--- src/rtl/branch_sequencer.sv ---
// rtl/branch_sequencer.sv - multi-cycle conditional branch sequencer sharing an external ALU
module branch_sequencer #(
  parameter logic [2:0] ALU_ADD = 3'b001,
  parameter logic [2:0] ALU_SUB = 3'b010
) (
  input  logic        clk,
  input  logic        reset,
  input  logic        start,
  input  logic [1:0]  BranchOP,
  input  logic [15:0] offset,
  input  logic [31:0] rs_val,
  input  logic [31:0] rt_val,
  input  logic [31:0] pc_plus4,
  input  logic        flush,
  input  logic        alu_gnt,
  input  logic        GT,
  input  logic        LT,
  input  logic        ET,
  input  logic [31:0] ALU_out,
  output logic        alu_req,
  output logic [31:0] alu_a,
  output logic [31:0] alu_b,
  output logic [2:0]  alu_op,
  output logic        pc_write,
  output logic [31:0] pc_next,
  output logic        taken,
  output logic        busy,
  output logic        done
);

  typedef enum logic [1:0] {
    S_IDLE   = 2'd0,
    S_CMP    = 2'd1,
    S_TGT    = 2'd2,
    S_COMMIT = 2'd3
  } state_t;

  state_t      state_q, state_d;
  logic [1:0]  op_q, op_d;
  logic [15:0] offset_q, offset_d;
  logic [31:0] rs_q, rs_d;
  logic [31:0] rt_q, rt_d;
  logic [31:0] pc4_q, pc4_d;
  logic [31:0] target_q, target_d;
  logic        taken_q, taken_d;
  logic        cond_met;

  // Branch condition evaluated from the ALU flags while the compare is on the ALU
  always_comb begin
    cond_met = 1'b0;
    case (op_q)
      2'b00:   cond_met = ET;
      2'b01:   cond_met = !ET;
      2'b10:   cond_met = GT;
      default: cond_met = LT | ET;
    endcase
  end

  // State and operand registers; reset clears everything immediately
  always_ff @(posedge clk or posedge reset) begin
    if (reset) begin
      state_q  <= S_IDLE;
      op_q     <= 2'b00;
      offset_q <= 16'd0;
      rs_q     <= 32'd0;
      rt_q     <= 32'd0;
      pc4_q    <= 32'd0;
      target_q <= 32'd0;
      taken_q  <= 1'b0;
    end else begin
      state_q  <= state_d;
      op_q     <= op_d;
      offset_q <= offset_d;
      rs_q     <= rs_d;
      rt_q     <= rt_d;
      pc4_q    <= pc4_d;
      target_q <= target_d;
      taken_q  <= taken_d;
    end
  end

  // Next-state and register update; flush during CMP/TGT drops the branch entirely
  always_comb begin
    state_d  = state_q;
    op_d     = op_q;
    offset_d = offset_q;
    rs_d     = rs_q;
    rt_d     = rt_q;
    pc4_d    = pc4_q;
    target_d = target_q;
    taken_d  = taken_q;
    case (state_q)
      S_IDLE: begin
        if (start && !flush) begin
          op_d     = BranchOP;
          offset_d = offset;
          rs_d     = rs_val;
          rt_d     = rt_val;
          pc4_d    = pc_plus4;
          target_d = 32'd0;
          taken_d  = 1'b0;
          state_d  = S_CMP;
        end
      end
      S_CMP, S_TGT: begin
        if (flush) begin
          op_d     = 2'b00;
          offset_d = 16'd0;
          rs_d     = 32'd0;
          rt_d     = 32'd0;
          pc4_d    = 32'd0;
          target_d = 32'd0;
          taken_d  = 1'b0;
          state_d  = S_IDLE;
        end else if (alu_gnt) begin
          if (state_q == S_CMP) begin
            taken_d = cond_met;
            state_d = S_TGT;
          end else begin
            target_d = ALU_out;
            state_d  = S_COMMIT;
          end
        end
      end
      default: begin
        state_d = S_IDLE;
      end
    endcase
  end

  // Outputs decoded from the current state only
  always_comb begin
    alu_req  = 1'b0;
    alu_a    = 32'd0;
    alu_b    = 32'd0;
    alu_op   = 3'b000;
    pc_write = 1'b0;
    done     = 1'b0;
    taken    = 1'b0;
    pc_next  = pc4_q;
    busy     = (state_q != S_IDLE);
    case (state_q)
      S_CMP: begin
        alu_req = 1'b1;
        alu_a   = rs_q;
        alu_b   = rt_q;
        alu_op  = ALU_SUB;
      end
      S_TGT: begin
        alu_req = 1'b1;
        alu_a   = pc4_q;
        alu_b   = {{14{offset_q[15]}}, offset_q, 2'b00};
        alu_op  = ALU_ADD;
      end
      S_COMMIT: begin
        pc_write = 1'b1;
        done     = 1'b1;
        taken    = taken_q;
        pc_next  = taken_q ? target_q : pc4_q;
      end
      default: begin
      end
    endcase
  end

endmodule

--- config.mk ---
export PLATFORM = asap7
export DESIGN_NAME = branch_sequencer
export DESIGN_NICKNAME = d
export VERILOG_FILES = /design/src/rtl/branch_sequencer.sv
export SDC_FILE = /design/constraint.sdc
export NUM_CORES = 1
export LEC_CHECK = 0
export CORE_ASPECT_RATIO = 1.75
export CORE_MARGIN = 1
export CORE_UTILIZATION = 36
export CORNER = BC
export DETAILED_ROUTE_END_ITERATION = 10
export DONT_BUFFER_PORTS = 1
export PLACE_DENSITY_LB_ADDON = 0.1
export SLEW_MARGIN = 20
export SYNTH_ARGS = -nofsm -noshare
export SYNTH_HDL_FRONTEND = slang
export SYNTH_SLANG_ARGS = --single-unit
--- constraint.sdc ---
# times in ps, capacitances in fF
create_clock -name clk -period 340 [get_ports clk]
set_clock_uncertainty 15 [all_clocks]
set_input_delay 68 -clock clk [delete_from_list [all_inputs] [get_ports clk]]
set_output_delay 68 -clock clk [all_outputs]
set_load 0.5 [all_outputs]
==> metrics.md, run 1 <==
| Metric | Value |
|---|---|
| Placed cells | 942 |
| Register area share after synthesis | 53.6% |
| Crit Path Max Fanout | 31 |
| Levels on crit path | 6 |
| Number of detailed-route iterations in the first pass | 4 |
| Top post-synthesis cells by area | DFFASRHQNx1 54%, AO22x1 17%, AO22x2 8.3%, INVx1 6.3%, OA21x2 3.4% |
| Congestion Overflow GR | 0 |
| CTS Buf Count | 17 |
| Hold Vio Cnt, Final | 0 |
| Global Route Usage Sum | 8.99% |
| CP Launch Type | register |
| Post-synthesis xor/xnor area fraction | 0% |
| Routability cong. | 0.576 |
| HPWL Detailed | 1960 um |
| Starting density of the core | 36.4% |
| Worst stage delay on the critical path | 42 ps |
| CP Capture Type | primary output |
| Largest net degree at the start of global routing | 107 |
| Final setup vio count | 0 |
| Max rail drop VDD | 0.00629 V |
| Final net count | 1098 |
| Most common flop cell mapped by yosys | DFFASRHQNx1 |
| R2R cell count | 4 |
| Status | complete, no violations |
| Adder-Cell Fraction of Synth Area | 0% |
| Die Width | 14.9 um |
| Row count | 83 |
| Compound-Gate Fraction of Synth Area | 30.9% |
| Synth top area share | 53.6% |
| Number of max-cap violations | 0 |
| Ports | 258 |
| Remaining antenna violation count after routing | 0 |
| First-pass GRT wire length | 4110 um |
| Fill count | 1461 |
| Vias | 7505 |
| Worst-Margin Slew | 210 ps |
| Via density | 6.68 |
| Worst setup startpoint | state_q[1] |
| Clock transition at path regs | 11 ps |
| F_max | 3060 MHz |
| Area added between synthesis and finish | 25.8% |
| Crit path DAT | 244 ps |
| Largest area contributor in the netlist | DFFASRHQNx1 |
| Crit-path cells | BUFx3, NOR2x1, AND2x2, BUFx6f, NAND2x1, OA21x2 |
| Syn Area/Cell | 0.159 um^2 |
| Power density cells | 14600 mW/mm^2 |
| H-Tree Level Count | 4 |
| Simple-gate share of the synthesized area | 4.55% |
| Slew Limit Fails | 0 |
| Post-synth top cells | 153 x INVx1, 149 x DFFASRHQNx1, 133 x AO22x1 |
| Share of cells above drive strength 1 | 32.0% |
| Die area | 368 um^2 |
| # port buffers | 0 |
| Gate Count Post-Synth | 665 |
| Setup TNS | 0 ps |
| Vias in the first global route | 7037 |
| Die Y | 24.6 um |
| Count leader, synth | INVx1 |
| Worst R2R End | rt_q[28] |
| Slowest cell on crit path | DFFASRHQNx1 |
| TritonCTS clock tree | done |
| Period minus WS final | 327 ps |
| Unrepaired setup endpoints after global routing | false |
| ANT cells | 0 |
| #FFs+latches synth | 149 |
| Reg2reg setup slack | 96 ps |
| CP top delay family | simple AND/OR/NAND/NOR gates |
| Remaining DRCs | 0 |
| Post-synth ARST share | 100% |
| Critical Setup Path Class | register to primary output |
| Largest family of logic cells by synthesized area | compound AO/OA/AOI/OAI gates |
| Buffers and inverters on the worst path | 2 |
| Static leakage | 55.5 nW |
| Relative slew margins | 34.5% |
| Hold crit path type | input pin to register |
| Netlist cell types | 24 |
| Worst-Skew Late Latency | 59 ps |
| Max Buffers Root-to-Sink | 2 |
| Final WL | 2710 um |
| DR WL/cell | 2.41 um |
| Synth Cell Area | 105 um^2 |
| Root Buffer | BUFx8 |
| Synth warnings | 1 |
| Post-route clock period utilization | 96.1% |
| Core Region | 289 um^2 |
| Worst Path Required | 257 ps |
| Non-filler instance count after layout | 1123 |
| Iter 0 DRT Violations | 129 |
| Critical Path Sink | pc_next[0] |
| R2R Path Start | state_q[1] |
| TritonCTS Sinks | 149 |
-- per-stage QoR --
stage / instance area [um^2] / power [mW] / worst slack [ps] / hold WS, ps / utilization [%]
floorplan: 112 / 0.972 / 92.4 / 31.1 / -
global placement: 114 / 1.01 / 66.2 / 32.5 / 39.4
detailed placement: 114 / 1.01 / 62.3 / 32.6 / 39.4
CTS: 132 / 1.95 / 8.03 / 0.417 / 45.8
global route: 133 / 2.00 / 1.56 / 1.11 / 45.8
finish: 133 / 1.94 / 13.3 / 3.98 / 45.8
-- layer usage --
metal	vias to the layer above	routed length [um]	global-route usage (%)
M3	542	1280	17.3
M6	0	0	0
M1	2663	-	-
M2	4153	994	19.2
M5	0	150	3.84
M7	-	0	0
M4	147	283	4.12
-- sequential cells by signal (all words and copies together) (netlist names) --
name / cells
target_q: 32
rt_q: 32
state_q: 2
rs_q: 32
op_q: 2
taken_q: 1
offset_q: 16
pc4_q: 32
-- cells by family after synthesis --
kind of cell	after synthesis
compound gates	252
buf+inv	208
flops	149
other cells	2
simple gates	54
-- area by class of cell --
| cell class | instances | area, um^2 | area share, % |
|---|---|---|---|
| clock buffers | 25 | 6.90 | 5.20 |
| clock inverters | 7 | 0.860 | 0.649 |
| inverters | 154 | 6.84 | 5.16 |
| multi-input cells | 306 | 37.4 | 28.2 |
| flip-flops and latches | 149 | 56.5 | 42.6 |
| well taps | 166 | 4.84 | 3.65 |
| tie cells | 150 | 6.56 | 4.95 |
| repair buffers | 166 | 12.8 | 9.63 |
-- worst min path at each step --
stage          slack [ps]       start     endpoint  cells after the start
2_1_floorplan          31    rt_q[10]     rt_q[10]                      2
3_3_place_gp           33    rt_q[12]     rt_q[12]                      2
3_5_place_dp           33     rt_q[9]      rt_q[9]                      2
4_1_cts               0.4  ALU_out[5]  target_q[5]                      2
5_1_grt                 1  rs_val[13]     rs_q[13]                      2
6_report                4  rs_val[14]     rs_q[14]                      2
-- timing repair --
action,in CTS,in global routing
setup buffers,0,1
gates resized for setup,1,0
endpoints found under the setup margin,19,20
endpoints found under the hold margin,147,3
hold buffers,147,1
-- power by group --
part,switching [mW],internal (mW)
clock,0.307,0.590
sequential,0.0398,0.614
combinational,0.205,0.185
-- layout by cell type (no fill, tap or decap), types with 2 or more instances in the layout --
master       instances
BUFx3               11
NAND2x1             37
BUFx12               5
OA21x2              35
BUFx6f               7
DFFASRHQNx1        149
TIEHIx1            149
OR3x1                2
BUFx8                3
AO22x2              60
BUFx16f             16
AND2x2               4
INVx3                3
INVx5                4
AO21x1               3
OA211x2              3
AND3x1               6
INVx1              151
AOI21x1              2
NOR2x1               2
AO22x1             133
OAI21x1             15
BUFx2              149
No activity file was read; power rests on OpenSTA's default activity.
==> inputs of run 2 (changes only) <==
Settings changed: BUFFER_PORTS_ARGS set to -buffer_cell BUFx2_ASAP7_75t_R, CORE_MARGIN 1 to 2, DONT_BUFFER_PORTS 1 to unset.
==> run 2 against run 1 <==
Effect of this change:
- the run now ends with negative setup slack unresolved
- sequential share of layout area shrank 3.3 points
- design area up 8.4%
- largest power group unchanged
- final cell count increased by 14%
- via count grew 8.1%
- first-iteration DRC count up 22%
- global-route usage is 0.79 points lower
- critical path type unchanged
- register-to-register slack lost 40 ps
- die area rose by 23%
==> metrics.md, run 2 (synthesis gave the netlist of run 1 again) <==
| Metric | Value |
|---|---|
| Placement Cell Area | 133 um^2 (+17%) |
| Ports | 258 (unchanged) |
| Slew Limit Fails | 0 (unchanged) |
| R2R Path Start | state_q[1] |
| Die Y | 26.6 um (+8.1%) |
| Setup slack after layout | -3.69 ps (-17.0 ps) |
| Worst stage delay on the critical path | 47 ps (+4 ps) |
| Post-route cell area | 144 um^2 (+8.4%) |
| Crit Path Max Fanout | 64 (+110%) |
| Via density | 6.35 (-5.0%) |
| Crit-path cells | NOR2x1, AND2x2, BUFx6f, NAND2x1, OA21x2, BUFx2 |
| Vias in the first global route | 7345 (+4.4%) |
| Violated checks | negative setup slack |
| # port buffers | 256 (+256) |
| Routability cong. | 0.579 (+0.43%) |
| Area added between synthesis and finish | 36.3% |
| Worst Hold Path EP | rt_q[15] |
| Hold crit path type | input pin to register |
| H-Tree Level Count | 4 (unchanged) |
| DR WL/cell | 2.42 um (+0.30%) |
| Setup TNS | -18.0 ps (-18.0 ps) |
| Relative slew margins | 53.1% (+19 points) |
| Largest net degree at the start of global routing | 69 (-36%) |
| Row count | 83 (unchanged) |
| CP top delay family | simple AND/OR/NAND/NOR gates |
| Clock transition at path regs | 10 ps (about the same) |
| Root Buffer | BUFx8 |
| Multi-input logic area | 37.4 um^2 (about the same) |
| TritonCTS Sinks | 149 (unchanged) |
| Worst-Skew Late Latency | 59 ps (about the same) |
| Buffers and inverters on the worst path | 2 (unchanged) |
| Status | finished with violations |
| Static leakage | 63.9 nW (+15%) |
| Die Width | 16.9 um (+13%) |
| Worst Path Required | 257 ps (about the same) |
| Power density cells | 13900 mW/mm^2 (-5.0%) |
| Iter 0 DRT Violations | 157 (+22%) |
| Number of max-cap violations | 0 (unchanged) |
| Final net count | 1253 (+14%) |
| TritonCTS clock tree | done |
| Fill count | 1548 (+6.0%) |
| Hold Vio Cnt, Final | 0 (unchanged) |
| Slowest cell on crit path | DFFASRHQNx1 |
| Worst-Margin Slew | 150 ps (-59.5 ps) |
| HPWL Detailed | 2320 um (+18%) |
| Share of cells above drive strength 1 | 41.5% (+9.6 points) |
| Unrepaired setup endpoints after global routing | true |
| Reg2reg setup slack | 57 ps (-40 ps) |
| Critical Setup Path Class | register to primary output |
| Worst R2R End | pc4_q[0] |
| Remaining DRCs | 0 (unchanged) |
| R2R cell count | 8 (+4) |
| Max rail drop VDD | 0.00513 V (-18%) |
| Congestion Overflow GR | 0 (unchanged) |
| CP Capture Type | primary output |
| Global Route Usage Sum | 8.20% (-0.79 points) |
| Remaining antenna violation count after routing | 0 (unchanged) |
| FF/Latch Area | 56.5 um^2 (unchanged) |
| Period minus WS final | 344 ps (+17.0 ps) |
| CP Launch Type | register |
| Crit path DAT | 261 ps (+17 ps) |
| Final setup vio count | 8 (+8) |
| Max Buffers Root-to-Sink | 2 (unchanged) |
| Die area | 451 um^2 (+23%) |
| Final WL | 3090 um (+14%) |
| Most frequent cells in the layout | 298 x BUFx2, 152 x INVx1, 149 x DFFASRHQNx1, 149 x TIEHIx1, 131 x AO22x1 |
| Starting density of the core | 36.6% (+0.15 points) |
| Number of detailed-route iterations in the first pass | 4 (unchanged) |
| Depth of the worst hold-timing path | 2 (unchanged) |
| F_max | 2910 MHz (-5.0%) |
| First-pass GRT wire length | 4510 um (+9.8%) |
| ANT cells | 0 (unchanged) |
| Core Region | 288 um^2 (-0.42%) |
| CTS Buf Count | 17 (unchanged) |
| Vias | 8110 (+8.1%) |
| Worst min-delay path startpoint | rt_val[15] |
| Post-route clock period utilization | 101% (+5.0 points) |
| Most common cell after layout, fill and taps aside | BUFx2 |
-- run 2: cell count changes in the layout (fill, tap and decap cells not counted) --
cell,delta
INVx2,-1
INVx5,-1
BUFx5,+1
INVx1,+1
INVx3,-2
BUFx12,-1
BUFx2,+149
INVx4,+5
AO22x1,-2
BUFx6f,+1
CKINVDCx5p33,-1
BUFx3,+4
AO22x2,+2
-- run 2: repair_timing --
| item | CTS | global route |
|---|---|---|
| pin swaps | 0 | 2 |
| hold endpoints to repair | 0 | 41 |
| hold buffers | 0 | 41 |
| resized for setup | 2 | 5 |
| setup buffers | 2 | 2 |
| endpoints found under the setup margin | 53 | 32 |
-- run 2: power by group --
group / switching [mW] / total [mW] / internal (mW)
sequential: 0.0400 / 0.654 / 0.614
combinational: 0.222 / 0.462 / 0.240
clock: 0.307 / 0.884 / 0.576
-- run 2: worst register-to-register path: stages, from the launching register on --
cell and delay, ps:
DFFASRHQNx1 47, BUFx6f 20, INVx1 10, NAND2x1 14
INVx1 11, BUFx5 26, AOI21x1 23, BUFx6f 22
AO22x1 83
-- run 2: through the flow --
stage | power, mW | utilization (%) | worst slack, ps | cells | hold WS, ps
5_1_grt | 2.06 | 49.9 | -2.87 | 1278 | 0.00432
3_3_place_gp | 1.11 | 46.1 | 55.2 | 1201 | 32.0
4_1_cts | 2.00 | 48.8 | 5.40 | 1235 | 0.504
2_1_floorplan | 0.972 | - | 92.4 | 813 | 31.1
6_report | 2.00 | 49.9 | -3.69 | 1278 | 1.15
3_5_place_dp | 1.11 | 46.1 | 51.1 | 1201 | 32.4
-- run 2: layer usage --
metal | share of wire (%) | wire length, um | GRT usage (%)
M7 | 0 | 0 | 0
M6 | 0 | 0 | 0
M4 | 14 | 438 | 5.66
M3 | 43 | 1330 | 14.6
M2 | 37 | 1150 | 17.2
M5 | 5.6 | 173 | 3.39
-- run 2: cell type report --
class,count,area share (%)
inverter,154,4.75
tie,150,4.56
multi-input combinational,306,26.0
tap,166,3.37
sequential,149,39.3
clock buffer,24,4.64
clock inverter,8,0.507
timing repair buffer,321,16.9
-- run 2: worst max-delay path by stage --
stage / startpoint / endpoint / cells past startpoint
5_1_grt: state_q[1] / pc_next[27] / 6
2_1_floorplan: state_q[1] / alu_a[0] / 6
4_1_cts: state_q[1] / alu_a[3] / 7
6_report: state_q[1] / pc_next[25] / 6
3_3_place_gp: state_q[0] / pc_next[23] / 6
3_5_place_dp: state_q[0] / pc_next[23] / 6
==> inputs of run 3 (changes only) <==
Settings changed: HOLD_SLACK_MARGIN set to 15.0, PLACE_DENSITY set to 0.7, PLACE_DENSITY_LB_ADDON 0.1 to unset.
==> run 3 against run 2 <==
Effect of this change:
- the flow now finishes without violations
- power increased by 0.73%
- combinational power increased by 10%
- sequential power about the same
- largest power group unchanged
==> metrics.md, run 3 (synthesis gave the netlist of run 1 again) <==
| Metric | Value |
|---|---|
| Status | complete, no violations |
| Setup slack after layout | 8.88 ps (+12.6 ps) |
| Vias | 9038 (+11%) |
| Worst Path Required | 257 ps (about the same) |
| Final core occ | 54.6% (+4.7 points) |
| DR WL/cell | 2.17 um (-10%) |
| Routability cong. | 0.590 (+2.0%) |
| Die area | 451 um^2 (unchanged) |
| Core Region | 288 um^2 (unchanged) |
| Ports | 258 (unchanged) |
| Static leakage | 71.6 nW (+12%) |
| TritonCTS clock tree | done |
| Final setup vio count | 0 (-8) |
| Period minus WS final | 331 ps (-12.6 ps) |
| Global Route Usage Sum | 8.49% (+0.30 points) |
| Die Y | 26.6 um (unchanged) |
| Root Buffer | BUFx8 |
| Worst stage delay on the critical path | 56 ps (+10 ps) |
| Remaining antenna violation count after routing | 0 (unchanged) |
| Crit path DAT | 248 ps (-13 ps) |
| Buffers and inverters on the worst path | 2 (unchanged) |
| Final WL | 3180 um (+3.0%) |
| Via density | 6.15 (-3.1%) |
| CTS Buf Count | 17 (unchanged) |
| Share of cells above drive strength 1 | 50.0% (+8.5 points) |
| Row count | 83 (unchanged) |
| Iter 0 DRT Violations | 154 (-1.9%) |
| Power density cells | 12800 mW/mm^2 (-8.0%) |
| Hold crit path type | input pin to asynchronous set/reset pin |
| Area added between synthesis and finish | 49.3% |
| Worst-Margin Slew | 173 ps (+23.2 ps) |
| Setup TNS | 0 ps (+18.0 ps) |
| F_max | 3020 MHz (+3.8%) |
| Vias in the first global route | 8541 (+16%) |
| # port buffers | 256 (unchanged) |
| Crit-path cells | NOR2x1, AND2x2, BUFx6f, NAND2x1, OA21x2, BUFx2 |
| Most common cell after layout, fill and taps aside | BUFx2 |
| Number of max-cap violations | 0 (unchanged) |
| Relative slew margins | 45.9% (-7.2 points) |
| TritonCTS Sinks | 149 (unchanged) |
| Number of detailed-route iterations in the first pass | 4 (unchanged) |
| Max rail drop VDD | 0.00567 V (+11%) |
| Remaining DRCs | 0 (unchanged) |
| Post-route clock period utilization | 97.4% (-3.7 points) |
| First-pass GRT wire length | 4770 um (+5.8%) |
| Starting density of the core | 36.6% (unchanged) |
| ANT cells | 0 (unchanged) |
| CP Capture Type | primary output |
| Max Buffers Root-to-Sink | 2 (unchanged) |
| CP Launch Type | register |
| H-Tree Level Count | 4 (unchanged) |
| Crit Path Max Fanout | 26 (-59%) |
| Slew Limit Fails | 0 (unchanged) |
| Slowest cell on crit path | DFFASRHQNx1 |
| Congestion Overflow GR | 0 (unchanged) |
| Fill count | 1399 (-9.6%) |
| Hold Vio Cnt, Final | 0 (unchanged) |
| Die Width | 16.9 um (unchanged) |
| Unrepaired setup endpoints after global routing | false |
| Worst-Skew Late Latency | 58 ps (about the same) |
| Most frequent cells in the layout | 494 x BUFx2, 152 x INVx1, 149 x DFFASRHQNx1, 149 x TIEHIx1, 133 x AO22x1 |
| Post-place setup slack | 61.9 ps (+10.8 ps) |
| HPWL Detailed | 2360 um (+1.7%) |
| Largest net degree at the start of global routing | 75 (+8.7%) |
| Clock transition at path regs | 9 ps (about the same) |
| Final net count | 1446 (+15%) |
| Critical Setup Path Class | register to primary output |
| CP top delay family | simple AND/OR/NAND/NOR gates |
[run 3: path summary, 6_finish.rpt]
check	depth (start not counted)	slack [ps]	endpoint	startpoint
setup / recovery	6	9	pc_next[5]	state_q[1]
hold / removal	3	16	rt_q[22]	reset
setup reg to reg	7	51	rs_q[30]	state_q[1]
hold reg to reg	2	33	rt_q[13]	rt_q[13]
max in group asynchronous	4	183	rs_q[30]	reset
min in group clk	3	18	target_q[0]	ALU_out[0]
[run 3: area by class of cell]
class	instances	area, um^2	area share [%]
clock buffers	25	6.62	4.21
clock inverters	6	0.481	0.306
inverters	154	6.82	4.34
multi-input cells	306	37.4	23.7
flip-flops and latches	149	56.5	35.9
well taps	166	4.84	3.08
tie cells	150	6.56	4.17
repair buffers	514	38.2	24.3
[run 3: per-layer routing]
metal	part of all wire, %	wire length (um)	GRT usage [%]	up-vias
M2	33	1060	16.7	4884
M3	48	1530	17.1	624
M6	0	0	0	0
M4	11	353	3.66	172
M5	7.6	241	4.40	0
M7	0	0	0	-
M1	-	-	-	3358
[run 3: repair_timing]
action / in CTS / in global routing
hold buffers: 228 / 8
setup buffers: 1 / 0
endpoints found under the hold margin: 151 / 8
setup endpoints to repair: 11 / 0
resized for setup: 0 / 0
[run 3: where the power goes]
group	internal, mW	switching (mW)
combinational	0.275	0.235
clock	0.557	0.291
sequential	0.615	0.0416
total	1.45	0.567
[run 3: metrics by stage]
step | cells | cell area [um^2] | hold slack (ps) | total power [mW]
6_report | 1470 | 157 | 16.5 | 2.01
5_1_grt | 1470 | 157 | 15.1 | 2.08
2_1_floorplan | 813 | 112 | 31.1 | 0.972
3_3_place_gp | 1202 | 133 | 32.2 | 1.11
3_5_place_dp | 1202 | 133 | 32.2 | 1.11
4_1_cts | 1462 | 157 | 15.0 | 2.02
[run 3: tightest hold or removal path, stage by stage]
cell,delay [ps]
BUFx2,11
BUFx2,14
INVx3,25
